`config.mk`:
```
export PLATFORM = asap7
export DESIGN_NAME = branch_rs
export DESIGN_NICKNAME = d
export VERILOG_FILES = /design/src/rtl/branch_rs.sv
export SDC_FILE = /design/constraint.sdc
export NUM_CORES = 1
export LEC_CHECK = 0
export BUFFER_PORTS_ARGS = -buffer_cell BUFx2_ASAP7_75t_R
export CAP_MARGIN = 15
export CORE_MARGIN = 0.75
export CORE_UTILIZATION = 30
export CORNER = BC
export CTS_CLUSTER_DIAMETER = 15
export DETAILED_ROUTE_END_ITERATION = 8
export PLACE_DENSITY = 0.6
export RECOVER_POWER = 25
export SYNTH_ARGS = -nofsm -noshare
export SYNTH_HDL_FRONTEND = slang
export SYNTH_SLANG_ARGS = --single-unit
```
`constraint.sdc`:
```
# times in ps, capacitances in fF
create_clock -name clk -period 200 [get_ports clk]
set_clock_uncertainty 20 [all_clocks]
set_input_delay 10 -clock clk [delete_from_list [all_inputs] [get_ports clk]]
set_output_delay 10 -clock clk [all_outputs]
set_load 1 [all_outputs]
```
`src/rtl/branch_rs.sv`:
```
// branch_rs: reservation station in front of the branch unit.
// Ports: clk/rst, dispatch_en/dispatch_entry in, full/count out,
//        wb_en/wb_prd wakeup, issue_en/issue_entry/ready issue, flush.
package pkg;
  localparam int PHYS_REG_BITS = 6;
  localparam int ROB_TAG_BITS  = 5;

  typedef struct packed {
    logic [3:0]               alu_op;
    logic [31:0]              immediate;
    logic [31:0]              pc;
    logic [PHYS_REG_BITS-1:0] prd;
    logic [PHYS_REG_BITS-1:0] prs1;
    logic [PHYS_REG_BITS-1:0] prs2;
    logic                     prs1_ready;
    logic                     prs2_ready;
    logic [ROB_TAG_BITS-1:0]  rob_tag;
    logic                     reg_write;
  } rs_entry_t;
endpackage

module branch_rs
  import pkg::*;
#(
  parameter int DEPTH  = 4,
  parameter int NUM_WB = 2
) (
  input  logic                          clk,
  input  logic                          rst,
  input  logic                          dispatch_en,
  input  rs_entry_t                     dispatch_entry,
  output logic                          full,
  output logic [$clog2(DEPTH):0]        count,
  input  logic [NUM_WB-1:0]             wb_en,
  input  logic [NUM_WB-1:0]
               [PHYS_REG_BITS-1:0]      wb_prd,
  output logic                          issue_en,
  output rs_entry_t                     issue_entry,
  input  logic                          ready,
  input  logic                          flush
);

  localparam int CW = $clog2(DEPTH) + 1;
  localparam int EW = $bits(rs_entry_t);

  rs_entry_t        ent   [DEPTH];
  logic [DEPTH-1:0] older [DEPTH];
  logic [DEPTH-1:0] valid;

  logic [DEPTH-1:0] wk1;
  logic [DEPTH-1:0] wk2;
  logic [DEPTH-1:0] elig;
  logic [DEPTH-1:0] sel;
  logic [DEPTH-1:0] alloc;
  logic             d_wk1;
  logic             d_wk2;
  logic             do_issue;
  logic             do_disp;
  rs_entry_t        disp_w;

  // Wakeup compare for stored slots and for the
  // entry arriving this cycle.
  always_comb begin
    wk1   = '0;
    wk2   = '0;
    d_wk1 = 1'b0;
    d_wk2 = 1'b0;
    for (int k = 0; k < NUM_WB; k++) begin
      if (wb_en[k]) begin
        for (int i = 0; i < DEPTH; i++) begin
          if (wb_prd[k] == ent[i].prs1) wk1[i] = 1'b1;
          if (wb_prd[k] == ent[i].prs2) wk2[i] = 1'b1;
        end
        if (wb_prd[k] == dispatch_entry.prs1) d_wk1 = 1'b1;
        if (wb_prd[k] == dispatch_entry.prs2) d_wk2 = 1'b1;
      end
    end
  end

  always_comb begin
    disp_w            = dispatch_entry;
    disp_w.prs1_ready = dispatch_entry.prs1_ready | d_wk1;
    disp_w.prs2_ready = dispatch_entry.prs2_ready | d_wk2;
  end

  // Lowest-index free slot.
  always_comb begin
    logic hit;
    alloc = '0;
    hit   = 1'b0;
    for (int i = 0; i < DEPTH; i++) begin
      if (!valid[i] && !hit) begin
        alloc[i] = 1'b1;
        hit      = 1'b1;
      end
    end
  end

  always_comb begin
    for (int i = 0; i < DEPTH; i++) begin
      elig[i] = valid[i]
              & ent[i].prs1_ready
              & ent[i].prs2_ready;
    end
  end

  // Oldest eligible: no other eligible slot is older.
  always_comb begin
    logic [DEPTH-1:0] col;
    sel = '0;
    col = '0;
    for (int i = 0; i < DEPTH; i++) begin
      for (int j = 0; j < DEPTH; j++) begin
        col[j] = older[j][i];
      end
      sel[i] = elig[i] && ((elig & col) == '0);
    end
  end

  always_comb begin
    logic [EW-1:0] mux;
    mux = '0;
    for (int i = 0; i < DEPTH; i++) begin
      mux = mux | (ent[i] & {EW{sel[i]}});
    end
    issue_entry = rs_entry_t'(mux);
  end

  assign issue_en = |elig;
  assign do_issue = issue_en & ready;
  assign do_disp  = dispatch_en & ~full;
  assign full     = &valid;

  always_comb begin
    count = '0;
    for (int i = 0; i < DEPTH; i++) begin
      count = count + CW'(valid[i]);
    end
  end

  always_ff @(posedge clk) begin
    if (rst || flush) begin
      valid <= '0;
    end else begin
      valid <= (valid & ~(do_issue ? sel : '0))
             | (do_disp ? alloc : '0);
    end
  end

  // Payload, ready bits and age are don't-care
  // while a slot is invalid, so they carry no reset.
  always_ff @(posedge clk) begin
    for (int i = 0; i < DEPTH; i++) begin
      if (do_disp && alloc[i]) begin
        ent[i] <= disp_w;
      end else begin
        ent[i].prs1_ready <= ent[i].prs1_ready | wk1[i];
        ent[i].prs2_ready <= ent[i].prs2_ready | wk2[i];
      end
    end
  end

  // older[i][j]: slot i was dispatched before slot j.
  always_ff @(posedge clk) begin
    for (int i = 0; i < DEPTH; i++) begin
      for (int j = 0; j < DEPTH; j++) begin
        if (do_disp && alloc[i]) begin
          older[i][j] <= 1'b0;
        end else if (do_disp && alloc[j]) begin
          older[i][j] <= valid[i];
        end
      end
    end
  end

endmodule

```
`asap7_excerpts/config.mk`:
```
# From asap7/config.mk (excerpt)
# The design's config.mk overrides what is set with ?=.
export DONT_USE_CELLS          = *x1p*_ASAP7* *xp*_ASAP7*
export DONT_USE_CELLS          += SDF* ICG*
export PLACE_DENSITY ?= 0.60
export MIN_ROUTING_LAYER       ?= M2
export MIN_CLK_ROUTING_LAYER   ?= M4
export MAX_ROUTING_LAYER       ?= M7
```
`asap7_excerpts/tech.lef`:
```
# From asap7/lef/asap7_tech_1x_201209.lef (excerpt)
LAYER M1
  TYPE ROUTING ;
  DIRECTION VERTICAL ;
  PITCH 0.036 ;
  WIDTH 0.018 ;
END M1
LAYER M2
  TYPE ROUTING ;
  DIRECTION HORIZONTAL ;
  WIDTH 0.018 ;
  PITCH 0.045 0.036 ;
END M2
LAYER M3
  TYPE ROUTING ;
  DIRECTION VERTICAL ;
  PITCH 0.036 ;
  WIDTH 0.018 ;
END M3
LAYER M4
  TYPE ROUTING ;
  DIRECTION HORIZONTAL ;
  PITCH 0.048 ;
  WIDTH 0.024 ;
END M4
LAYER M5
  TYPE ROUTING ;
  DIRECTION VERTICAL ;
  PITCH 0.048 ;
  WIDTH 0.024 ;
END M5
LAYER M6
  TYPE ROUTING ;
  DIRECTION HORIZONTAL ;
  PITCH 0.064 ;
  WIDTH 0.032 ;
END M6
LAYER M7
  TYPE ROUTING ;
  DIRECTION VERTICAL ;
  PITCH 0.064 ;
  WIDTH 0.032 ;
  TYPE ROUTING ;
  DIRECTION VERTICAL ;
END M7
# From asap7/lef/asap7sc7p5t_28_R_1x_220121a.lef (excerpt)
SITE asap7sc7p5t
  CLASS CORE ;
  SIZE 0.054 BY 0.270 ;
END asap7sc7p5t
```
`asap7_excerpts/setRC.tcl`:
```
# From asap7/setRC.tcl (excerpt)
# kohm/um and fF/um, for estimates until the routed wires are extracted.
set_layer_rc -layer M2 -resistance 4.62311E-02 -capacitance 1.84542E-01
set_layer_rc -layer M3 -resistance 3.63251E-02 -capacitance 1.53955E-01
set_layer_rc -layer M4 -resistance 2.03083E-02 -capacitance 1.89434E-01
set_layer_rc -layer M5 -resistance 1.93005E-02 -capacitance 1.71593E-01
set_layer_rc -layer M6 -resistance 1.18619E-02 -capacitance 1.76146E-01
set_layer_rc -layer M7 -resistance 1.25311E-02 -capacitance 1.47030E-01
set_wire_rc -signal -resistance 3.23151E-02 -capacitance 1.73323E-01
set_wire_rc -clock -resistance 5.13971E-02 -capacitance 1.44549E-01
```
`asap7_excerpts/cells.lib`:
```
/* Excerpt of the cell library that the flow read, with its values unchanged. It holds, for a
   selection of cell families, the type with the most total area after synthesis of the first run.
   Some cells of the worst setup path after synthesis of the first run are included. Delay tables
   are given for some arcs of that path. The other tables are samples, cut to their first index
   points. Units and nominal conditions, the same in each file, are given once. Everything else is
   left out. */
/* asap7/lib/NLDM/asap7sc7p5t_AO_RVT_FF_nldm_211120.lib.gz */
library (asap7sc7p5t_AO_RVT_FF_nldm_211120) {
  delay_model : table_lookup;
  capacitive_load_unit (1,ff);
  leakage_power_unit : "1pW";
  time_unit : "1ps";
  voltage_unit : "1V";
  nom_temperature : 0;
  nom_voltage : 0.77;
  operating_conditions (PVT_0P77V_0C) {
    process : 1;
    temperature : 0;
    voltage : 0.77;
  }
  cell (AO21x1_ASAP7_75t_R) {
    area : 0.08748;
    leakage_power () {
      value : 82.0151;
    }
    pin (Y) {
      direction : output;
      function : "(A1 * A2) + (B)";
      max_capacitance : 46.08;
    }
    pin (A1) {
      direction : input;
      capacitance : 0.620008;
    }
    pin (A2) {
      direction : input;
      capacitance : 0.634173;
    }
    pin (B) {
      direction : input;
      capacitance : 0.634463;
    }
  }
}
/* asap7/lib/NLDM/asap7sc7p5t_INVBUF_RVT_FF_nldm_220122.lib.gz */
library (asap7sc7p5t_INVBUF_RVT_FF_nldm_211120) {
  lu_table_template (delay_template_7x7_x1) {
    variable_1 : input_net_transition;
    variable_2 : total_output_net_capacitance;
  }
  cell (BUFx3_ASAP7_75t_R) {
    area : 0.08748;
    pin (Y) {
      direction : output;
      function : "A";
      max_capacitance : 92.16;
      timing () {
        related_pin : "A";
        timing_sense : positive_unate;
        timing_type : combinational;
        cell_rise (delay_template_7x7_x1) {
          index_1 ("5, 10, 20, 40, 80, 160, 320");
          index_2 ("1.44, 2.88, 5.76, 11.52, 23.04, 46.08, 92.16");
          values ( \
            "11.5991, 13.2707, 16.1685, 21.4832, 31.7658, 52.1587, 92.8633", \
            "13.1278, 14.7776, 17.6644, 22.9715, 33.2555, 53.6453, 94.3518", \
            "15.8255, 17.495, 20.3944, 25.6585, 35.9459, 56.3511, 97.0527", \
            "19.397, 21.1285, 24.0605, 29.4169, 39.6587, 60.0748, 100.767", \
            "24.01, 25.8579, 28.8689, 34.2457, 44.549, 64.9698, 105.804", \
            "29.7434, 31.8028, 35.0564, 40.4207, 50.6544, 71.1613, 111.883", \
            "36.184, 38.5544, 42.1955, 48.0169, 58.3653, 78.6883, 119.356" \
          );
        }
      }
    }
    pin (A) {
      direction : input;
      capacitance : 0.693513;
    }
  }
}
/* asap7/lib/NLDM/asap7sc7p5t_OA_RVT_FF_nldm_211120.lib.gz */
library (asap7sc7p5t_OA_RVT_FF_nldm_211120) {
  cell (OA222x2_ASAP7_75t_R) {
    area : 0.17496;
    leakage_power () {
      value : 140.729;
    }
    pin (Y) {
      direction : output;
      function : "(A1 * B1 * C1) + (A1 * B1 * C2) + (A1 * B2 * C1) + (A1 * B2 * C2) + (A2 * B1 * C1) + (A2 * B1 * C2) + (A2 * B2 * C1) + (A2 * B2 * C2)";
      max_capacitance : 92.16;
    }
    pin (A1) {
      direction : input;
      capacitance : 0.652848;
    }
    pin (A2) {
      direction : input;
      capacitance : 0.609361;
    }
    pin (B1) {
      direction : input;
      capacitance : 0.608128;
    }
    pin (B2) {
      direction : input;
      capacitance : 0.56258;
    }
    pin (C1) {
      direction : input;
      capacitance : 0.611638;
    }
    pin (C2) {
      direction : input;
      capacitance : 0.578249;
    }
  }
}
/* asap7/lib/NLDM/asap7sc7p5t_SIMPLE_RVT_FF_nldm_211120.lib.gz */
library (asap7sc7p5t_SIMPLE_RVT_FF_nldm_250407) {
  lu_table_template (delay_template_7x7) {
    variable_1 : input_net_transition;
    variable_2 : total_output_net_capacitance;
  }
  power_lut_template (power_template_7x7) {
    variable_1 : input_transition_time;
    variable_2 : total_output_net_capacitance;
  }
  cell (NOR2x1_ASAP7_75t_R) {
    area : 0.08748;
    cell_leakage_power : 45.8729;
    leakage_power () {
      value : 45.8729;
    }
    pin (Y) {
      direction : output;
      function : "(!A * !B)";
      max_capacitance : 46.08;
      internal_power () {
        related_pin : "B";
        rise_power (power_template_7x7) {
          index_1 ("5, 10");
          index_2 ("0.72, 1.44, 2.88");
          values ( \
            "0.582777, 0.596245, 0.607077", \
            "0.567803, 0.578972, 0.593691" \
          );
        }
      }
    }
    pin (A) {
      direction : input;
      capacitance : 1.08944;
    }
    pin (B) {
      direction : input;
      capacitance : 1.10419;
    }
  }
  cell (OR3x2_ASAP7_75t_R) {
    area : 0.10206;
    pin (Y) {
      direction : output;
      function : "(A) + (B) + (C)";
      max_capacitance : 92.16;
      timing () {
        related_pin : "B";
        timing_sense : positive_unate;
        timing_type : combinational;
        cell_fall (delay_template_7x7) {
          index_1 ("5, 10, 20, 40, 80, 160, 320");
          index_2 ("1.44, 2.88, 5.76, 11.52, 23.04, 46.08, 92.16");
          values ( \
            "23.9023, 26.8267, 31.5432, 39.4717, 53.6361, 80.7003, 134.334", \
            "24.965, 27.8852, 32.607, 40.5387, 54.7085, 81.7863, 135.418", \
            "27.2098, 30.1221, 34.8466, 42.7785, 56.9524, 84.0419, 137.67", \
            "31.377, 34.3458, 39.1263, 47.0778, 61.2802, 88.3873, 141.991", \
            "37.87, 40.9262, 45.8467, 53.9963, 68.4202, 95.6369, 149.232", \
            "48.1023, 51.3454, 56.4928, 64.7899, 79.3269, 106.657, 160.408", \
            "64.4479, 68.0027, 73.5497, 82.2485, 97.0238, 124.364, 178.1" \
          );
        }
      }
    }
    pin (A) {
      direction : input;
      capacitance : 0.654571;
    }
    pin (B) {
      direction : input;
      capacitance : 0.613134;
    }
    pin (C) {
      direction : input;
      capacitance : 0.643408;
    }
  }
}
/* asap7/lib/NLDM/asap7sc7p5t_SEQ_RVT_FF_nldm_220123.lib */
library (asap7sc7p5t_SEQ_RVT_FF_nldm_220123) {
  lu_table_template (delay_template_7x7) {
    variable_1 : input_net_transition;
    variable_2 : total_output_net_capacitance;
  }
  power_lut_template (passive_power_template_7x1) {
    variable_1 : input_transition_time;
  }
  cell (DFFHQNx1_ASAP7_75t_R) {
    area : 0.2916;
    leakage_power () {
      value : 150.698;
    }
    pin (QN) {
      direction : output;
      function : "IQN";
      max_capacitance : 46.08;
      timing () {
        related_pin : "CLK";
        timing_sense : non_unate;
        timing_type : rising_edge;
        cell_fall (delay_template_7x7) {
          index_1 ("5, 10, 20, 40, 80, 160, 320");
          index_2 ("0.72, 1.44, 2.88, 5.76, 11.52, 23.04, 46.08");
          values ( \
            "32.221, 35.789, 41.5655, 50.4255, 65.2031, 92.4605, 145.878", \
            "33.746, 37.3171, 43.095, 51.954, 66.7169, 93.9906, 147.409", \
            "36.461, 40.0331, 45.8049, 54.6668, 69.46, 96.7046, 150.123", \
            "40.3932, 43.9543, 49.7248, 58.5865, 73.3693, 100.627, 154.045", \
            "45.564, 49.1282, 54.8955, 63.7651, 78.5317, 105.809, 159.231", \
            "52.3004, 55.8437, 61.6145, 70.4879, 85.2735, 112.537, 165.966", \
            "60.604, 64.1543, 69.9242, 78.7897, 93.5819, 120.861, 174.31" \
          );
        }
      }
    }
    pin (CLK) {
      direction : input;
      capacitance : 0.52201;
      internal_power () {
        when : "(!D * !QN)";
        fall_power (passive_power_template_7x1) {
          index_1 ("5, 10, 20");
          values ( \
            "0.729938, 0.724046, 0.718802" \
          );
        }
      }
    }
    pin (D) {
      direction : input;
      capacitance : 0.62135;
    }
    ff (IQN,IQNN) {
      clocked_on : "CLK";
      next_state : "!D";
    }
  }
}
```
=== Use of the excerpt's cells after synthesis of the first run ===
{| class="wikitable"
|+ Instances and area
! library cell !! number !! area (µm²)
|-
| DFFHQNx1 || 392 || 114.307
|-
| NOR2x1 || 367 || 32.105
|-
| AO21x1 || 365 || 31.930
|-
| OA222x2 || 79 || 13.822
|-
| BUFx3 || 20 || 1.750
|-
| OR3x2 || 6 || 0.612
|-
| types not in the excerpt (26) || 513 || 59.472
|-
| total || 1742 || 253.998
|}

=== Slew, load and delay along the worst setup path after synthesis of the first run ===
No wires, ideal clock.

* Kind: register to output
* Launch clock arrival: 0.0 ps

{| class="wikitable"
|+ Arc by arc
! library cell !! arc !! edges !! slew at the input (ps) !! fanout !! load (fF) !! cell delay (ps) !! output arrival (ps)
|-
| DFFHQNx1 || CLK to QN || rise to fall || 0.0 || 2 || 2.94 || 40.2 || 40.2
|-
| BUFx3 || A to Y || fall to fall || 25.0 || 8 || 5.26 || 21.9 || 62.1
|-
| OR3x2 || B to Y || fall to fall || 12.4 || 5 || 4.80 || 31.6 || 93.7
|-
| OAI22x1 || B1 to Y || fall to rise || 18.7 || 1 || 0.63 || 11.8 || 105.5
|-
| OR3x2 || C to Y || rise to rise || 17.0 || 4 || 3.06 || 18.5 || 124.0
|-
| BUFx6f || A to Y || rise to rise || 12.1 || 10 || 9.77 || 17.0 || 141.0
|-
| BUFx3 || A to Y || rise to rise || 13.2 || 10 || 6.50 || 19.2 || 160.2
|-
| AND4x1 || A to Y || rise to rise || 16.2 || 1 || 0.68 || 21.6 || 181.8
|-
| INVx1 || A to Y || rise to fall || 10.3 || 2 || 1.58 || 8.3 || 190.2
|-
| BUFx2 || A to Y || fall to fall || 10.3 || 1 || 1.00 || 14.4 || 204.6
|}

* Arrival: 204.6 ps
* Data required time: 170.0 ps
* Path slack: -34.6 ps

==> results.toml, run 1 <==
[logic_synthesis]
syn_nets = 1856
synth_compound_area_frac = 0.257
ys_warn_count = 1
syn_avg_cell_area_sq_um = 0.146
ys_async_sr_fraction = 0
synth-simple-area-share = 0.168
synth-xor-area-share = 0.0650
synth_adder_area_share = 0.000804
seq_area_frac_synth = 0.450
synth-seq-cells = 392
synth_ff_type = "DFFHQNx1"
ys_types = 32
synth_comb_area_leader = "compound AO/OA/AOI/OAI gates"
synthCells = 1742
netlist_area_sq_um = 254

[critical_path]
rr_worst_depth = 12
path_max_fanout = 10
startpoint_type = "flop"
worstPathRequired_ps = 170
end_kind = "output pin"
critPathKind = "reg2out"
arrival_ps = 275

[power_and_ir_drop]
swShare = 0.265
vdd_drop_max_v = 0.00764
switchingPower_mw = 2.10
clkPwrFrac = 0.313
combPwrFrac = 0.206
power_density_nw_per_um2 = 21300
finalPower_mw = 7.92
total_leakage_power_nw = 274
share_seq_of_total_power = 0.481
p_int_mw = 5.83

[route]
vias = 21080
viasPerCell = 6.87
finalWirelength_um = 7390
dr.pass1.iters = 4
antenna_left = 0
first_iter_violations = 485
drc_errors = 0
wl_per_cell_um = 2.41

[sta]
worst_pin_slew_ps = 54.8
period_minus_slack_ps = 305
max_freq_mhz = 3280
setup_ws_ps = -105
period_share = 1.52
finalHoldWorstSlack_ps = 0.939
finalSetupTns_ps = -20420
rsz0062_at_grt = "true"
relSlewSlack = 0.829
drv_slew = 0
setup_viol = 475
finalHoldViolCount = 0

[cts]
cts_inserted_buffers = 23
clockBufferDepth = 3
insertion_delay_ps = 75
cts_sinks = 392
clkTransAtPathRegs_ps = 16
htreeDepth = 1
cts_tree = "built"
cts_root_buf = "BUFx8"

[placed_design]
place_ws_ps = -33.0
gp_congestion = 0.553
io_buffers = 211
hpwl_um = 4380
placedInstanceArea_sq_um = 289
placed_cells = 2277

[run]
drv_cap = 0

[final_layout]
mostFrequentLayoutCell = "BUFx2"
final_core_utilization = 0.443
stdcell_area_sq_um = 371
layout_common_cells = "781 x BUFx2, 392 x DFFHQNx1, 365 x AO21x1"
final_cell_count_no_fill = 3068
drive_gt1_frac = 0.559
syn_to_final_growth_pct = 46.2
fill_cells = 3636
insertedDiodeCount = 0
fin_nets = 2897

[grt]
grt_pass1_vias = 19514
track_usage = 0.0909
grt_first_pass_wirelength_um = 10800
grt-ovfl-total = 0
grt_max_degree = 28

[floorplanning]
initial_core_util = 0.303
core_sq_um = 839
rows = 107
ios = 212
fp.dieH_um = 30.6
dieArea_sq_um = 936
dieWidth_um = 30.6

[hold_path]
hold_depth = 8
hold_class = "in2reg"

[status]
status = "complete, but fails checks"
violations = "negative setup slack"
cells in the mapped netlist, types with 9 or more instances:
master	instances	area share
OAI21x1	82	0.038
BUFx6f	37	0.021
NOR2x1	367	0.13
OA222x2	79	0.054
BUFx3	20	0.0069
XOR2x2	75	0.047
DFFHQNx1	392	0.45
OR3x1	9	0.0031
AO21x1	365	0.13
OA22x2	33	0.019
OR4x1	12	0.0048
XNOR2x2	28	0.018
OA21x2	23	0.0092
NAND2x2	11	0.0063
NAND2x1	19	0.0065
BUFx2	88	0.025
INVx1	24	0.0041
AND4x1	35	0.014
cell type report:
class | instances | area [sq um] | area share
well taps | 268 | 7.81 | 0.0210
inverters | 25 | 1.15 | 0.00310
flip-flops and latches | 392 | 114 | 0.308
clock inverters | 11 | 1.85 | 0.00499
clock buffers | 31 | 8.78 | 0.0236
repair buffers | 1161 | 107 | 0.288
multi-input cells | 1180 | 130 | 0.351
power groups by stage:
stage	clock (mW)	sequential (mW)	combinational [mW]
CTS	2.50	3.81	1.55
detailed placement	0	3.90	1.29
global placement	0	3.89	1.28
global route	2.58	3.83	1.70
finish	2.48	3.81	1.63
floorplan	0	3.88	0.988
registers in the layout, indices dropped and copies added (netlist names):
name,flops
older,12
valid,4
ent,376
critical path, cell delays in order, from the launching register on:
cell and delay, ps:
DFFHQNx1 39, OR3x2 34, OAI22x1 12, OR3x2 18
BUFx6f 19, BUFx12f 18, OA222x2 26, OAI21x1 10
BUFx2 16
logic make-up after synthesis:
logic type,count (synthesis)
xor gates and xnor gates,103
buffers and inverters,171
adders and majority gates,1
and+or+nand+nor,472
AOI/OAI and AO/OA,603
DFF,392
routing by layer:
layer,vias up,global-route usage,routed length (um)
M1,8165,-,-
M2,11542,0.221,2960
M3,1198,0.189,3650
M4,175,0.0173,639
M5,0,0.0115,140
M6,0,0,0
M7,-,0,0
final timing paths:
check                    endpoint  slack, ps                from
hold reg to reg       older[0][1]         21         older[0][1]
setup reg to reg        ent[3][8]        -54            valid[3]
hold / removal         ent[2][31]        0.9  dispatch_entry[31]
setup / recovery  issue_entry[67]       -105            valid[2]
repair_timing:
action                                  4_1_cts  5_1_grt
hold buffers                                482      168
endpoints found under the hold margin       392      104
resized for setup                           299       38
pin swaps                                    30        7
gates cloned                                 38        4
setup buffers                                46       17
endpoints found under the setup margin      363      471
No activity file was read; power rests on OpenSTA's default activity.
==> inputs of run 2 (changes only) <==
Settings changed: CORE_UTILIZATION 30 to 35, PLACE_DENSITY 0.6 to 0.66.
==> results.toml, run 2 (synthesized netlist as in run 1, its figures left out) <==
[cts]
htreeDepth = 1
clkTransAtPathRegs_ps = 19
insertion_delay_ps = 77
cts_inserted_buffers = 22
cts_tree = "built"
cts_root_buf = "BUFx8"
cts_sinks = 392
clockBufferDepth = 3

[critical_path]
startpoint_type = "flop"
worstPathCellList = "OR3x2, OR3x2, BUFx6f, OA222x2, OAI21x1, BUFx2"
cp_common_cell = "OR3x2"
rr_worst_depth = 7
critical_path_cell_count = 6
path_max_fanout = 24
r2r_start = "valid[0]"
crit_start = "valid[1]"
critPathKind = "reg2out"
arrival_ps = 284
critical-path-top-delay-family = "simple AND/OR/NAND/NOR gates"
end_kind = "output pin"
worstPathRequired_ps = 170
path_buf_inv = 2
cp_slowest_stage_delay_ps = 41
crit_slowest_cell = "DFFHQNx1"

[final_layout]
regMostFlops = "ent"
mostFrequentLayoutCell = "BUFx2"
top_regs = "ent x376, older x12, valid x4"
fill_cells = 2999
fin_nets = 2830
drive_gt1_frac = 0.542
layout_common_cells = "747 x BUFx2, 392 x DFFHQNx1, 365 x AO21x1"
insertedDiodeCount = 0
largest_reg_flops = 376
syn_to_final_growth_pct = 41.6
final_core_utilization = 0.500
layout.area.seq_sq_um = 114
multi_input_area_sq_um = 130

[floorplanning]
rows = 99
initial_core_util = 0.353
core_sq_um = 719
ios = 212
dieWidth_um = 28.4
fp.dieH_um = 28.4
dieArea_sq_um = 809

[grt]
grt_pass1_vias = 18912
grt.m4_usage = 0.0171
grt_max_degree = 29
m2_usage = 0.236
grt_use_m3 = 0.205
grt_first_pass_wirelength_um = 10200
busiest_layer = "M2"
track_usage = 0.0980
grt-ovfl-total = 0

[power_and_ir_drop]
finalPower_mw = 7.76
p_int_mw = 5.72
swShare = 0.262
total_leakage_power_nw = 256
combPwrFrac = 0.207
switchingPower_mw = 2.03
clkPwrFrac = 0.302
vdd_drop_max_v = 0.0142
power_density_nw_per_um2 = 21600
share_seq_of_total_power = 0.491

[sta]
setup_ws_ps = -114
worst_pin_slew_ps = 81.2
max_freq_mhz = 3190
relSlewSlack = 0.746
drv_slew = 0
setup_viol = 481
rsz0062_at_grt = "true"
period_minus_slack_ps = 314
finalHoldViolCount = 0
period_share = 1.57
finalSetupTns_ps = -17057

[route]
wl_m3_um = 3560
wl_per_cell_um = 2.39
wl_m4_um = 684
dr.pass1.iters = 6
wl_m2_um = 2710
vias = 20864
finalWirelength_um = 7120
viasPerCell = 7.00
first_iter_violations = 381
drc_errors = 0
antenna_left = 0

[hold_path]
hold_path.startpoint = "dispatch_entry[4]"
hold_depth = 8
hold_class = "in2reg"

[run]
drv_cap = 0

[placed_design]
gp_congestion = 0.571
io_buffers = 211
hpwl_um = 4150

[status]
violations = "negative setup slack"
status = "complete, but fails checks"
==> run 2: cell types whose count changed in the layout (fill, tap and decap cells not counted), moves of 2 or more <==
cell,previous run,this run
NOR2x1,281,297
BUFx12f,68,42
NOR2x2,86,70
BUFx6f,75,80
BUFx3,218,207
BUFx2,781,747
BUFx4,3,1
==> run 2: worst reg2reg max path, stage by stage, from the launching register on <==
cell,delay (ps)
DFFHQNx1,40
BUFx3,15
BUFx6f,14
BUFx6f,14
AND2x2,45
BUFx6f,35
NOR2x1,24
AO21x1,17
==> run 2: worst paths after layout <==
kind	end	slack [ps]
max	issue_entry[27]	-114
min	ent[3][4]	3
max reg2reg	ent[0][57]	-32
min reg2reg	older[0][1]	22
==> run 2: layout make-up <==
cell class | count | area share
Inverter | 25 | 0.00324
Sequential cell | 392 | 0.318
Clock inverter | 10 | 0.00442
Multi-Input combinational cell | 1182 | 0.361
Clock buffer | 30 | 0.0232
Timing Repair Buffer | 1093 | 0.271
Tap cell | 248 | 0.0201
==> run 2: stage by stage <==
stage                     std cells  hold slack, ps  setup slack (ps)  area (sq um)
after floorplan                1742           -7.04             -28.4           261
after global placement         2236            8.37             -24.6           287
after detailed placement       2236            8.65             -25.0           287
after CTS                      2791           -66.5              -107           341
after global routing           2980           0.720              -124           360
final                          2980            2.66              -114           360
==> run 2: power groups by stage <==
stage / clock network [mW] / logic, mW / registers [mW]
finish: 2.34 / 1.61 / 3.81
global route: 2.44 / 1.67 / 3.82
CTS: 2.37 / 1.51 / 3.81
detailed placement: 0 / 1.28 / 3.89
global placement: 0 / 1.26 / 3.89
floorplan: 0 / 0.988 / 3.88
==> run 2: routing by layer <==
metal  part of all wire  vias to the layer above
M1                    -                     8032
M2                 0.38                    11398
M3                 0.50                     1269
M4                0.096                      165
M5                0.022                        0
M6                    0                        0
M7                    0                        -
==> run 2: timing repair <==
item / CTS / global route
cloned: 23 / 14
endpoints found under the hold margin: 392 / 106
gates resized for setup: 162 / 97
setup buffers: 26 / 24
pin swaps: 28 / 29
setup endpoints to repair: 372 / 425
hold buffers: 466 / 154
